This run uses the IHP SG13G2 PDK with a modified .lib file. The gates' delay, capacitance and power values were changed, so the results differ from those of the original IHP SG13G2. The other PDK files (.lef, .gds, wire RC) are unchanged.

===== config.mk =====
export PLATFORM = ihp-sg13g2
export DESIGN_NAME = cpu_branch_predictor
export DESIGN_NICKNAME = d
export VERILOG_FILES = /design/src/rtl/cpu_branch_pkg.sv /design/src/rtl/cpu_sat_counter2.sv /design/src/rtl/cpu_branch_predictor.sv
export SDC_FILE = /design/constraint.sdc
export NUM_CORES = 2
export LEC_CHECK = 0
export BUFFER_PORTS_ARGS = -buffer_cell sg13g2_buf_2
export CAP_MARGIN = 20
export CORE_ASPECT_RATIO = 1.4
export CORE_MARGIN = 25
export CORE_UTILIZATION = 35
export DETAILED_ROUTE_END_ITERATION = 6
export GPL_TIMING_DRIVEN = 0
export LIB_FILES = /design/modified/sg13g2_stdcell_typ_1p20V_25C.lib
export PLACE_DENSITY_LB_ADDON = 0.12
export SETUP_SLACK_MARGIN = 0.1
export SYNTH_ARGS = -nofsm -noshare
export SYNTH_HDL_FRONTEND = slang
export SYNTH_MEMORY_MAX_BITS = 65536
export SYNTH_SLANG_ARGS = --single-unit

===== constraint.sdc =====
create_clock -name clk -period 1.7 [get_ports clk]
set_input_delay 0.085 -clock clk [delete_from_list [all_inputs] [get_ports clk]]
set_output_delay 0.085 -clock clk [all_outputs]
set_load 0.02 [all_outputs]

===== src/rtl/cpu_branch_pkg.sv =====
// Shared types and helpers for the branch predictor: 2-bit counter encoding,
// table entry layout and index/tag width helpers.
package cpu_branch_pkg;

  typedef logic [1:0] ctr_t;

  localparam ctr_t CTR_SNT = 2'b00;
  localparam ctr_t CTR_WNT = 2'b01;
  localparam ctr_t CTR_WT  = 2'b10;
  localparam ctr_t CTR_ST  = 2'b11;

  // Tag is held zero-extended to 32 bits so the struct needs no parameter.
  typedef struct packed {
    logic        valid;
    logic [31:0] tag;
    logic [31:0] target;
    ctr_t        ctr;
  } entry_t;

  function automatic int unsigned idx_bits(input int unsigned entries);
    return $clog2(entries);
  endfunction

  function automatic logic [31:0] pc_tag(input logic [31:0] pc,
                                         input int unsigned iw,
                                         input int unsigned tb);
    logic [63:0] w_mask;
    w_mask = (64'd1 << tb) - 64'd1;
    return 32'((64'(pc) >> (iw + 2)) & w_mask);
  endfunction

endpackage


===== src/rtl/cpu_sat_counter2.sv =====
// Combinational next-state for a 2-bit saturating direction counter.
module cpu_sat_counter2
  import cpu_branch_pkg::*;
(
  input  ctr_t i_state,
  input  logic i_taken,
  output ctr_t o_next
);

  always_comb begin
    o_next = i_state;
    if (i_taken) begin
      if (i_state != CTR_ST) o_next = i_state + 2'd1;
    end else begin
      if (i_state != CTR_SNT) o_next = i_state - 2'd1;
    end
  end

endmodule


===== src/rtl/cpu_branch_predictor.sv =====
// Dynamic branch predictor with registered lookup and misprediction detection.
// Optional gshare indexing is enabled by defining CPU_BRANCH_GSHARE_EN.
module cpu_branch_predictor
  import cpu_branch_pkg::*;
#(
  parameter int unsigned ENTRIES  = 64,
  parameter int unsigned TAG_BITS = 8
) (
  input  logic        clk,
  input  logic        rst,
  input  logic        fetch_valid,
  input  logic [31:0] fetch_pc,
  output logic        predict_valid,
  output logic        predict_taken,
  output logic [31:0] predict_target,
  input  logic        resolve_valid,
  input  logic [31:0] resolve_pc,
  input  logic        resolve_taken,
  input  logic [31:0] resolve_target,
  input  logic        resolve_pred_taken,
  input  logic [31:0] resolve_pred_target,
  output logic        mispredict,
  output logic [31:0] redirect_pc
);

  localparam int unsigned IW = idx_bits(ENTRIES);

  entry_t      r_tab [ENTRIES];
  logic [IW-1:0] w_fidx;
  logic [IW-1:0] w_ridx;
  entry_t      w_fent;
  entry_t      w_rent;
  logic        w_fhit;
  logic        w_rhit;
  logic        w_fpt;
  ctr_t        w_ctr_next;
  logic [31:0] w_correct_pc;

`ifdef CPU_BRANCH_GSHARE_EN
  logic [IW-1:0] r_hist;

  assign w_fidx = fetch_pc[IW+1:2] ^ r_hist;
  assign w_ridx = resolve_pc[IW+1:2] ^ r_hist;

  // Update index above uses the history before this resolve's shift.
  always_ff @(posedge clk) begin
    if (rst)                r_hist <= '0;
    else if (resolve_valid) r_hist <= {r_hist[IW-2:0], resolve_taken};
  end
`else
  assign w_fidx = fetch_pc[IW+1:2];
  assign w_ridx = resolve_pc[IW+1:2];
`endif

  assign w_fent = r_tab[w_fidx];
  assign w_rent = r_tab[w_ridx];
  assign w_fhit = w_fent.valid && (w_fent.tag == pc_tag(fetch_pc, IW, TAG_BITS));
  assign w_rhit = w_rent.valid && (w_rent.tag == pc_tag(resolve_pc, IW, TAG_BITS));
  assign w_fpt  = w_fhit & w_fent.ctr[1];
  assign w_correct_pc = resolve_taken ? resolve_target : resolve_pc + 32'd4;

  cpu_sat_counter2 u_ctr (
    .i_state (w_rent.ctr),
    .i_taken (resolve_taken),
    .o_next  (w_ctr_next)
  );

  // Lookup reads the table through w_fent, so it sees the pre-update entry.
  always_ff @(posedge clk) begin
    if (rst) begin
      predict_valid  <= 1'b0;
      predict_taken  <= 1'b0;
      predict_target <= '0;
    end else begin
      predict_valid <= fetch_valid;
      if (fetch_valid) begin
        predict_taken  <= w_fpt;
        predict_target <= w_fpt ? w_fent.target : fetch_pc + 32'd4;
      end
    end
  end

  always_ff @(posedge clk) begin
    if (rst) begin
      for (int unsigned i = 0; i < ENTRIES; i++) begin
        r_tab[i] <= '{1'b0, 32'd0, 32'd0, CTR_WNT};
      end
    end else if (resolve_valid) begin
      if (w_rhit) begin
        r_tab[w_ridx].ctr <= w_ctr_next;
        if (resolve_taken) r_tab[w_ridx].target <= resolve_target;
      end else if (resolve_taken) begin
        r_tab[w_ridx] <= '{1'b1, pc_tag(resolve_pc, IW, TAG_BITS), resolve_target, CTR_WT};
      end
    end
  end

  always_ff @(posedge clk) begin
    if (rst) begin
      mispredict  <= 1'b0;
      redirect_pc <= '0;
    end else begin
      mispredict <= resolve_valid &
                    ((resolve_taken != resolve_pred_taken) ||
                     (w_correct_pc != resolve_pred_target));
      if (resolve_valid) redirect_pc <= w_correct_pc;
    end
  end

endmodule


===== ihp-sg13g2_excerpts/config.mk =====
# From ihp-sg13g2/config.mk (excerpt)
# A value set with ?= is a default, which the design's own settings replace.
export DONT_USE_CELLS += \
sg13g2_lgcp_1 \
sg13g2_sighold \
sg13g2_slgcp_1 \
sg13g2_dfrbp_2
export CORE_MARGIN ?= 17.5
export PLACE_DENSITY ?= 0.65
export MIN_ROUTING_LAYER    ?= Metal2
export MAX_ROUTING_LAYER    ?= Metal5

===== ihp-sg13g2_excerpts/tech.lef =====
# From ihp-sg13g2/lef/sg13g2_tech.lef (excerpt)
LAYER Metal2
  TYPE ROUTING ;
  DIRECTION VERTICAL ;
  PITCH 0.48 ;
  WIDTH 0.20 ;
END Metal2
LAYER Metal3
  TYPE ROUTING ;
  DIRECTION HORIZONTAL ;
  PITCH 0.42 ;
  WIDTH 0.20 ;
END Metal3
LAYER Metal4
  TYPE ROUTING ;
  DIRECTION VERTICAL ;
  PITCH 0.48 ;
  WIDTH 0.20 ;
END Metal4
LAYER Metal5
  TYPE ROUTING ;
  DIRECTION HORIZONTAL ;
  PITCH 0.42 ;
  WIDTH 0.20 ;
END Metal5
# From ihp-sg13g2/lef/sg13g2_stdcell.lef (excerpt)
SITE CoreSite
  CLASS CORE ;
  SIZE 0.48 BY 3.78 ;
END CoreSite

===== ihp-sg13g2_excerpts/setRC.tcl =====
# From ihp-sg13g2/setRC.tcl (excerpt)
# kohm/um and pF/um, for estimates until the routed wires are extracted.
set_layer_rc -layer Metal2 -resistance 2.53519E-03 -capacitance 1.69121E-04
set_layer_rc -layer Metal3 -resistance 1.54329E-03 -capacitance 1.82832E-04
set_layer_rc -layer Metal4 -resistance 6.31424E-04 -capacitance 1.66454E-04
set_layer_rc -layer Metal5 -resistance 6.84051E-04 -capacitance 8.57431E-05
set_wire_rc -signal -resistance 2.07259E-03 -capacitance 1.73072E-04
set_wire_rc -clock -resistance 2.48603E-03 -capacitance 1.44812E-04

===== ihp-sg13g2_excerpts/modified/cells.lib =====
/* modified .lib: these are not the original PDK's values */
/* An excerpt, not the whole library; the values are the modified ones that the flow read. It holds,
   for a selection of cell families, the type with the most instances after synthesis. It also
   covers part of the worst setup path after synthesis. Delay tables are given for some arcs of that
   path, cut to the rows and columns near its slews and loads. Of an arc's conditions, only those
   that set its delay on the path are kept. Further tables are examples, with their first few index
   points only. Everything else is left out. */
/* /design/modified/sg13g2_stdcell_typ_1p20V_25C.lib (modified) */
library (sg13g2_stdcell_typ_1p20V_25C) {
  delay_model : table_lookup;
  capacitive_load_unit (1,pf);
  leakage_power_unit : "1pW";
  time_unit : "1ns";
  voltage_unit : "1V";
  input_threshold_pct_fall : 50;
  input_threshold_pct_rise : 50;
  nom_voltage : 1.2;
  output_threshold_pct_fall : 50;
  output_threshold_pct_rise : 50;
  slew_lower_threshold_pct_fall : 20;
  slew_lower_threshold_pct_rise : 20;
  slew_upper_threshold_pct_fall : 80;
  slew_upper_threshold_pct_rise : 80;
  power_lut_template (POWER_7x7ds1) {
    variable_1 : input_transition_time;
    variable_2 : total_output_net_capacitance;
  }
  lu_table_template (TIMING_DELAY_7x7ds1) {
    variable_1 : input_net_transition;
    variable_2 : total_output_net_capacitance;
  }
  power_lut_template (passive_POWER_7x1ds1) {
    variable_1 : input_transition_time;
  }
  cell (sg13g2_a21oi_1) {
    area : 9.072;
    pin (Y) {
      direction : "output";
      function : "!((A1*A2)+B1)";
      max_capacitance : 0.3;
      timing () {
        related_pin : "A2";
        timing_sense : negative_unate;
        timing_type : combinational;
        cell_fall (TIMING_DELAY_7x7ds1) {
          index_1 ("0.0186, 0.0966");
          index_2 ("0.001, 0.0234, 0.039");
          values ( \
            "0.0424146, 0.134096, 0.196185", \
            "0.0703494, 0.170316, 0.23292" \
          );
        }
      }
    }
    pin (A1) {
      direction : "input";
      capacitance : 0.00298378;
    }
    pin (A2) {
      direction : "input";
      capacitance : 0.003019;
    }
    pin (B1) {
      direction : "input";
      capacitance : 0.00284951;
    }
  }
  cell (sg13g2_a22oi_1) {
    area : 10.8486;
    cell_leakage_power : 134.699;
    pin (Y) {
      direction : "output";
      function : "!((A1*A2)+(B1*B2))";
      max_capacitance : 0.3;
    }
    pin (A1) {
      direction : "input";
      capacitance : 0.00307257;
    }
    pin (A2) {
      direction : "input";
      capacitance : 0.00306473;
    }
    pin (B1) {
      direction : "input";
      capacitance : 0.00300749;
    }
    pin (B2) {
      direction : "input";
      capacitance : 0.00298524;
    }
  }
  cell (sg13g2_and2_1) {
    area : 9.072;
    cell_leakage_power : 155.499;
    pin (X) {
      direction : "output";
      function : "(A*B)";
      max_capacitance : 0.3;
    }
    pin (A) {
      direction : "input";
      capacitance : 0.0032799;
    }
    pin (B) {
      direction : "input";
      capacitance : 0.00327159;
    }
  }
  cell (sg13g2_and3_1) {
    area : 12.7008;
    pin (X) {
      direction : "output";
      function : "(A*B*C)";
      max_capacitance : 0.3;
      timing () {
        related_pin : "B";
        timing_sense : positive_unate;
        timing_type : combinational;
        cell_rise (TIMING_DELAY_7x7ds1) {
          index_1 ("0.0186, 0.0966");
          index_2 ("0.001, 0.0234");
          values ( \
            "0.0792838, 0.139658", \
            "0.103825, 0.164775" \
          );
        }
      }
    }
    pin (A) {
      direction : "input";
      capacitance : 0.00327108;
    }
    pin (B) {
      direction : "input";
      capacitance : 0.00324359;
    }
    pin (C) {
      direction : "input";
      capacitance : 0.003254;
    }
  }
  cell (sg13g2_buf_1) {
    area : 7.2576;
    cell_leakage_power : 104.801;
    pin (X) {
      direction : "output";
      function : "A";
      max_capacitance : 0.3;
    }
    pin (A) {
      direction : "input";
      capacitance : 0.00224076;
    }
  }
  cell (sg13g2_buf_8) {
    area : 23.5872;
    pin (X) {
      direction : "output";
      function : "A";
      max_capacitance : 2.4;
      timing () {
        related_pin : "A";
        timing_sense : positive_unate;
        timing_type : combinational;
        cell_fall (TIMING_DELAY_7x7ds1) {
          index_1 ("0.0186, 0.0966");
          index_2 ("0.001, 0.1872");
          values ( \
            "0.044759, 0.0912946", \
            "0.0711406, 0.118535" \
          );
        }
      }
    }
    pin (A) {
      direction : "input";
      capacitance : 0.00848012;
    }
  }
  cell (sg13g2_dfrbpq_1) {
    area : 48.9888;
    cell_leakage_power : 536.042;
    pin (Q) {
      direction : "output";
      function : "IQ";
      max_capacitance : 0.3;
      timing () {
        related_pin : "CLK";
        timing_sense : non_unate;
        timing_type : rising_edge;
        cell_rise (TIMING_DELAY_7x7ds1) {
          index_1 ("0.0186, 0.0966, 0.174");
          index_2 ("0.001, 0.0234");
          values ( \
            "0.134428, 0.190538", \
            "0.166739, 0.223344", \
            "0.188815, 0.245315" \
          );
        }
      }
    }
    pin (CLK) {
      direction : "input";
      capacitance : 0.00371137;
      internal_power () {
        rise_power (passive_POWER_7x1ds1) {
          index_1 ("0.0186, 0.0966, 0.174");
          values ( \
            "0.0106049, 0.0102341, 0.0102594" \
          );
        }
      }
    }
    pin (D) {
      direction : "input";
      capacitance : 0.00190229;
    }
    pin (RESET_B) {
      direction : "input";
      capacitance : 0.00681612;
    }
    ff (IQ,IQN) {
      clear : "RESET_B'";
      clocked_on : "CLK";
      next_state : "D";
    }
  }
  cell (sg13g2_inv_1) {
    area : 5.4432;
    cell_leakage_power : 85.0543;
    pin (Y) {
      direction : "output";
      function : "!(A)";
      max_capacitance : 0.3;
      timing () {
        related_pin : "A";
        timing_sense : negative_unate;
        timing_type : combinational;
        cell_rise (TIMING_DELAY_7x7ds1) {
          index_1 ("0.0186, 0.0966");
          index_2 ("0.001, 0.0234, 0.039");
          values ( \
            "0.0232381, 0.0959335, 0.144795", \
            "0.0450117, 0.143938, 0.194746" \
          );
        }
      }
    }
    pin (A) {
      direction : "input";
      capacitance : 0.0029248;
    }
  }
  cell (sg13g2_mux4_1) {
    area : 38.1024;
    cell_leakage_power : 437.077;
    pin (X) {
      direction : "output";
      function : "(A0*(!S0*!S1))+(A1*(S0*!S1))+(A2*(!S0*S1))+(A3*(S0*S1))";
      max_capacitance : 0.3;
      timing () {
        related_pin : "S0";
        timing_sense : negative_unate;
        timing_type : combinational;
        when : "(A2 * !A3 * S1)";
        cell_fall (TIMING_DELAY_7x7ds1) {
          index_1 ("0.0186, 0.0966");
          index_2 ("0.001, 0.0234");
          values ( \
            "0.190938, 0.270263", \
            "0.229739, 0.308926" \
          );
        }
      }
      internal_power () {
        related_pin : "S1";
        rise_power (POWER_7x7ds1) {
          index_1 ("0.0186, 0.0966, 0.174");
          index_2 ("0.001, 0.0234, 0.039");
          values ( \
            "0.0108572, 0.0112941, 0.0113608", \
            "0.0112856, 0.0118147, 0.0118495", \
            "0.0116827, 0.0120828, 0.012188" \
          );
        }
      }
    }
    pin (A0) {
      direction : "input";
      capacitance : 0.00311629;
    }
    pin (A1) {
      direction : "input";
      capacitance : 0.00309091;
    }
    pin (A2) {
      direction : "input";
      capacitance : 0.00311478;
    }
    pin (A3) {
      direction : "input";
      capacitance : 0.00318395;
    }
    pin (S0) {
      direction : "input";
      capacitance : 0.00923863;
    }
    pin (S1) {
      direction : "input";
      capacitance : 0.00562022;
    }
  }
  cell (sg13g2_nand2_1) {
    area : 7.2576;
    cell_leakage_power : 60.1217;
    pin (Y) {
      direction : "output";
      function : "!(A*B)";
      max_capacitance : 0.3;
      internal_power () {
        related_pin : "B";
        rise_power (POWER_7x7ds1) {
          index_1 ("0.0186, 0.0966");
          index_2 ("0.001, 0.0234, 0.039");
          values ( \
            "0.00266623, 0.00286789, 0.00283415", \
            "0.00245771, 0.00268182, 0.00268893" \
          );
        }
      }
    }
    pin (A) {
      direction : "input";
      capacitance : 0.00282821;
    }
    pin (B) {
      direction : "input";
      capacitance : 0.00291856;
    }
  }
  cell (sg13g2_nand3b_1) {
    area : 12.7008;
    pin (Y) {
      direction : "output";
      function : "!(!A_N*B*C)";
      max_capacitance : 0.3;
      timing () {
        related_pin : "B";
        timing_sense : negative_unate;
        timing_type : combinational;
        cell_fall (TIMING_DELAY_7x7ds1) {
          index_1 ("0.0186, 0.0966");
          index_2 ("0.001, 0.0234, 0.039");
          values ( \
            "0.0348635, 0.1193, 0.177162", \
            "0.0502373, 0.140082, 0.198231" \
          );
        }
      }
    }
    pin (A_N) {
      direction : "input";
      capacitance : 0.00217811;
    }
    pin (B) {
      direction : "input";
      capacitance : 0.00291363;
    }
    pin (C) {
      direction : "input";
      capacitance : 0.00293004;
    }
  }
  cell (sg13g2_nor2b_1) {
    area : 9.072;
    cell_leakage_power : 140.679;
    pin (Y) {
      direction : "output";
      function : "!(A+!B_N)";
      max_capacitance : 0.3;
      timing () {
        related_pin : "A";
        timing_sense : negative_unate;
        timing_type : combinational;
        cell_rise (TIMING_DELAY_7x7ds1) {
          index_1 ("0.0186, 0.0966, 0.174");
          index_2 ("0.001, 0.0234, 0.039");
          values ( \
            "0.0257851, 0.122704, 0.188527", \
            "0.0425255, 0.148453, 0.214359", \
            "0.0515499, 0.172865, 0.239812" \
          );
        }
      }
    }
    pin (A) {
      direction : "input";
      capacitance : 0.00362512;
    }
    pin (B_N) {
      direction : "input";
      capacitance : 0.00280975;
    }
  }
  cell (sg13g2_o21ai_1) {
    area : 9.072;
    cell_leakage_power : 93.7136;
    pin (Y) {
      direction : "output";
      function : "!((A1+A2)*B1)";
      max_capacitance : 0.3;
      timing () {
        related_pin : "A1";
        timing_sense : negative_unate;
        timing_type : combinational;
        cell_rise (TIMING_DELAY_7x7ds1) {
          index_1 ("0.0186, 0.0966");
          index_2 ("0.001, 0.0234");
          values ( \
            "0.0721888, 0.241517", \
            "0.102976, 0.276515" \
          );
        }
      }
    }
    pin (A1) {
      direction : "input";
      capacitance : 0.00404586;
    }
    pin (A2) {
      direction : "input";
      capacitance : 0.00400872;
    }
    pin (B1) {
      direction : "input";
      capacitance : 0.00385156;
    }
  }
  cell (sg13g2_or2_1) {
    area : 9.072;
    cell_leakage_power : 80.4265;
    pin (X) {
      direction : "output";
      function : "(A+B)";
      max_capacitance : 0.3;
      timing () {
        related_pin : "A";
        timing_sense : positive_unate;
        timing_type : combinational;
        cell_fall (TIMING_DELAY_7x7ds1) {
          index_1 ("0.0186, 0.0966, 0.174");
          index_2 ("0.001, 0.0234, 0.039");
          values ( \
            "0.0955101, 0.162097, 0.199206", \
            "0.125751, 0.193185, 0.230327", \
            "0.146873, 0.21604, 0.253468" \
          );
        }
      }
    }
    pin (A) {
      direction : "input";
      capacitance : 0.00291312;
    }
    pin (B) {
      direction : "input";
      capacitance : 0.0027106;
    }
  }
  cell (sg13g2_tiehi) {
    area : 7.2576;
    cell_leakage_power : 52.8402;
    pin (L_HI) {
      direction : "output";
      function : "1";
    }
  }
  cell (sg13g2_xnor2_1) {
    area : 14.5152;
    cell_leakage_power : 179.186;
    pin (Y) {
      direction : "output";
      function : "!(A^B)";
      max_capacitance : 0.3;
      timing () {
        related_pin : "B";
        timing_sense : non_unate;
        timing_type : combinational;
        cell_rise (TIMING_DELAY_7x7ds1) {
          index_1 ("0.0186, 0.0966, 0.174");
          index_2 ("0.001, 0.0234");
          values ( \
            "0.0461972, 0.176606", \
            "0.0739303, 0.211899", \
            "0.0913234, 0.245487" \
          );
        }
      }
    }
    pin (A) {
      direction : "input";
      capacitance : 0.00635262;
    }
    pin (B) {
      direction : "input";
      capacitance : 0.00574979;
    }
  }
}

The following results are with the modified .lib, not the original.
=== Cells and area after synthesis, for the excerpt's cell types ===
{| class="wikitable"
|+ Instances and area
! cell !! number !! area of all instances (um^2)
|-
| nand2_1 || 4287 || 31113.3
|-
| dfrbpq_1 || 2819 || 138099.4
|-
| o21ai_1 || 2396 || 21736.5
|-
| buf_1 || 1239 || 8992.2
|-
| mux4_1 || 952 || 36273.5
|-
| nor2b_1 || 619 || 5615.6
|-
| buf_8 || 141 || 3325.8
|-
| a22oi_1 || 98 || 1063.2
|-
| a21oi_1 || 93 || 843.7
|-
| inv_1 || 82 || 446.3
|-
| xnor2_1 || 65 || 943.5
|-
| and2_1 || 36 || 326.6
|-
| nand3b_1 || 20 || 254.0
|-
| and3_1 || 19 || 241.3
|-
| or2_1 || 11 || 99.8
|-
| tiehi || 1 || 7.3
|-
| other types (26) || 1592 || 22112.1
|-
| total || 14470 || 271494.0
|}

=== Slew, load and delay along the worst setup path after synthesis ===
Ideal clock, no wire load.

* Path type: input to register
* Input arrival: 0.0850 ns

{| class="wikitable"
|+ Arc by arc
! cell !! timing arc !! edges !! input transition (ns) !! load capacitance (pF) !! arc delay (ns)
|-
| buf_8 || A -> X || rise -> rise || 0.0000 || 0.0665 || 0.0514
|-
| buf_8 || A -> X || rise -> rise || 0.0322 || 0.0943 || 0.0704
|-
| buf_8 || A -> X || rise -> rise || 0.0425 || 0.0967 || 0.0746
|-
| mux4_1 || S0 -> X || rise -> fall || 0.0436 || 0.0031 || 0.2109
|-
| mux4_1 || A3 -> X || fall -> fall || 0.0382 || 0.0031 || 0.1833
|-
| mux4_1 || A3 -> X || fall -> fall || 0.0383 || 0.0057 || 0.1925
|-
| xnor2_1 || B -> Y || fall -> rise || 0.0460 || 0.0061 || 0.0865
|-
| and3_1 || B -> X || rise -> rise || 0.0826 || 0.0030 || 0.1049
|-
| nand3b_1 || B -> Y || rise -> fall || 0.0268 || 0.0035 || 0.0460
|-
| buf_4 || A -> X || fall -> fall || 0.0374 || 0.0316 || 0.0659
|-
| or2_1 || A -> X || fall -> fall || 0.0278 || 0.0035 || 0.1066
|-
| buf_4 || A -> X || fall -> fall || 0.0305 || 0.0364 || 0.0658
|-
| buf_8 || A -> X || fall -> fall || 0.0301 || 0.0394 || 0.0583
|-
| o21ai_1 || A1 -> Y || fall -> rise || 0.0217 || 0.0031 || 0.0890
|-
| a21oi_1 || A2 -> Y || rise -> fall || 0.0766 || 0.0019 || 0.0672
|}

* Arrival time: 1.5582 ns
* Required time: 1.5913 ns
* Path slack: 0.0331 ns

The following results are with the modified .lib, not the original.
==> results.cfg <==
[outcome]
status = finished with violations
violations = max-fanout violations, negative setup slack

[timing]
fin_crit_sh = 1.71
setup_viol = 2694
finalSetupTns_ns = -1577.37
relSlewSlack = 0.745
rsz0062_at_grt = yes
drv_fanout = 7
drv_slew = 0
whs_ns = 0.199
setup_ws_ns = -1.21
clock_skew_ns = 0.0310
max_freq_ghz = 0.344
min_period_ns = 2.91
finalHoldViolCount = 0
worstMarginPinSlew_ns = 0.639

[finish]
syn2layout_area_growth_pct = 22.8
layout.area.seq_um2 = 138000
multi_input_area_um2 = 118000
final_cell_mix = nand2_1, tiehi, dfrbpq_1
drive_gt1_frac = 0.0735
nets = 19654
layout_commonest_cell = nand2_1
fillerInstances = 45930

[synth]
synth_area_um2 = 271000
synth_cell_type_count = 42
yosysWarnings = 1
ys.flop_type = dfrbpq_1
ys_ff_latch = 2819
synthCells = 14470
syn_avg_cell_area_um2 = 18.8
yosysSeqAreaShare = 0.509

[global_routing]
grt_pass1_vias = 126321
grt_pass1_wl_um = 1450000
track_usage = 0.163
top_usage_layer = Metal2
grt_util_metal4 = 0.0583
globalRouteOverflowTotal = 0
antenna_found_initial = 98
grt_use_metal2 = 0.394
gr-usage-metal3 = 0.217
grt_max_degree = 17

[floorplan]
core_area_um2 = 773000
io_pins = 201
start_util = 0.351
taps = 0
row_count = 275
fp.dieH_um = 1090
die_x_um = 794
die_area_um2 = 868000

[clocking]
root_buffer = buf_16
clkLatencyLatePin_ns = 0.40
htreeDepth = 6
clock-sinks = 2819
clkTransAtPathRegs_ns = 0.02
cts-buffers-inserted = 422
cts_max_path_buffers = 4
cts_tree = done

[critical_path]
cp_data_arrival_time_ns = 3.18
critPathKind = in -> reg
critPathRequiredTime_ns = 1.97
crit_path_end_kind = flip-flop
startpoint_type = input port
rr_endpoint = r_tab[63][0]
r2r_setup_slack_ns = -0.99
ff2ff_path_depth = 13
r2r-start = r_tab[36][34]
worstPathMaxFanout = 8

[detailed_routing]
ant_nets = 0
dr_total_vias = 138097
drtIter0Drc = 16893
drc = 0
vias_per_cell = 7.05
wire_per_inst_um = 58.4
finalWirelength_um = 1140000
firstDrtPassIters = 5

[placement]
numPortBuffers = 121
dp_hpwl_um = 948000
gp_congestion = 0.597

[power_and_ir_drop]
peakVddDrop_uv = 46400
powerDensity_nw_per_um2 = 480
p_total_mw = 160
power_leakage_nw = 26900

[worst_hold_path]
hold_depth = 8
hp-start = resolve_pc[5]
min_path_type = in -> reg
hold-path-endpoint = r_tab[27][0]

[flow_run]
drv_cap = 0
[power breakdown]
group / switching (mW) / internal (mW)
Combinational: 7.50 / 5.20
Sequential: 0.101 / 86.5
Clock: 24.7 / 35.8
Total: 32.3 / 128
[repair_timing]
action	in CTS	in global routing
resized for setup	646	234
hold buffers	119	0
hold endpoints to repair	158	0
pin swaps	66	12
setup endpoints to repair	2816	2806
setup buffers	68	65
[area by class of cell]
cell class / instances / share of cell area
sequential: 2819 / 0.414
timing repair buffer: 1808 / 0.0575
multi-input combinational: 9926 / 0.353
buffer: 1635 / 0.0504
antenna: 29 / 0.000474
tie: 2819 / 0.0614
clock buffer: 454 / 0.0618
inverter: 89 / 0.00155
[worst max-delay path by stage]
stage                  start            endpoint  slack, ns  cells past startpoint
6_report       resolve_pc[2]        r_tab[63][0]      -1.21                     20
5_1_grt        r_tab[38][34]        r_tab[31][0]      -1.04                     14
4_1_cts        r_tab[31][35]   predict_target[2]      -0.88                     14
3_5_place_dp     fetch_pc[3]  predict_target[27]      -3.50                     19
3_3_place_gp     fetch_pc[3]   predict_target[2]      -1.80                     12
2_1_floorplan    fetch_pc[2]   predict_target[0]       0.06                     15
[Yosys cell counts, drive strengths merged (5+ instances only)]
library cell | number | area share
mux2 | 703 | 0.047
xnor2 | 65 | 0.0035
mux4 | 952 | 0.13
and4 | 20 | 0.0011
nand3 | 94 | 0.0031
a21oi | 94 | 0.0032
inv | 89 | 0.0019
or2 | 11 | 0.00037
or3 | 5 | 0.00023
nand4 | 28 | 0.0011
nand2 | 4288 | 0.11
a221oi | 31 | 0.0017
a22oi | 98 | 0.0039
nand3b | 20 | 0.00094
o21ai | 2396 | 0.080
buf | 1635 | 0.057
and2 | 36 | 0.0012
nor4 | 21 | 0.0010
nor3 | 38 | 0.0013
nor2b | 621 | 0.021
nand2b | 47 | 0.0016
xor2 | 54 | 0.0029
a21o | 10 | 0.00047
dfrbpq | 2819 | 0.51
nor2 | 272 | 0.0073
and3 | 20 | 0.00094
[sequential cells by signal, summed over array words and instances (netlist names)]
signal          flops
r_tab            2752
predict_target     32
redirect_pc        32
mispredict          1
predict_taken       1
predict_valid       1
[critical path, cell delays in order]
cell and delay (ns):
buf_16 0.04, buf_16 0.05, buf_2 0.21, buf_16 0.10, buf_4 0.14, buf_8 0.10, buf_2 0.24, mux4_1 0.30
a22oi_1 0.13, nand3_1 0.08, a221oi_1 0.31, xor2_1 0.21, and4_2 0.23, nand3_1 0.08, buf_2 0.07, buf_8 0.05
buf_16 0.05, a221oi_1 0.39, buf_2 0.16, mux2_1 0.10
[layer usage]
| layer | share of wire | routed length (µm) |
|---|---|---|
| Metal3 | 0.37 | 424000 |
| Metal2 | 0.46 | 529000 |
| Metal4 | 0.16 | 180000 |
| Metal5 | 0.0081 | 9230 |
[logic make-up after synthesis]
group | synth area share
AND/OR/NAND/NOR | 0.156
flip-flops | 0.509
AO/OA/AOI/OAI | 0.0893
buffers and inverters | 0.0593
multiplexers | 0.181
XOR/XNOR | 0.00636
other | 0.0000267
[stage by stage]
step                 util  std cells  worst slack, ns  cell area (µm²)
finish              0.431      19579            -1.21           333000
global route        0.431      19551            -1.04           333000
CTS                 0.427      19484           -0.880           330000
detailed placement  0.393      18843            -3.50           304000
global placement    0.380      17409            -1.80           293000
floorplan               -      17288           0.0559           292000
Note: power is estimated with default switching activity, not from simulation.
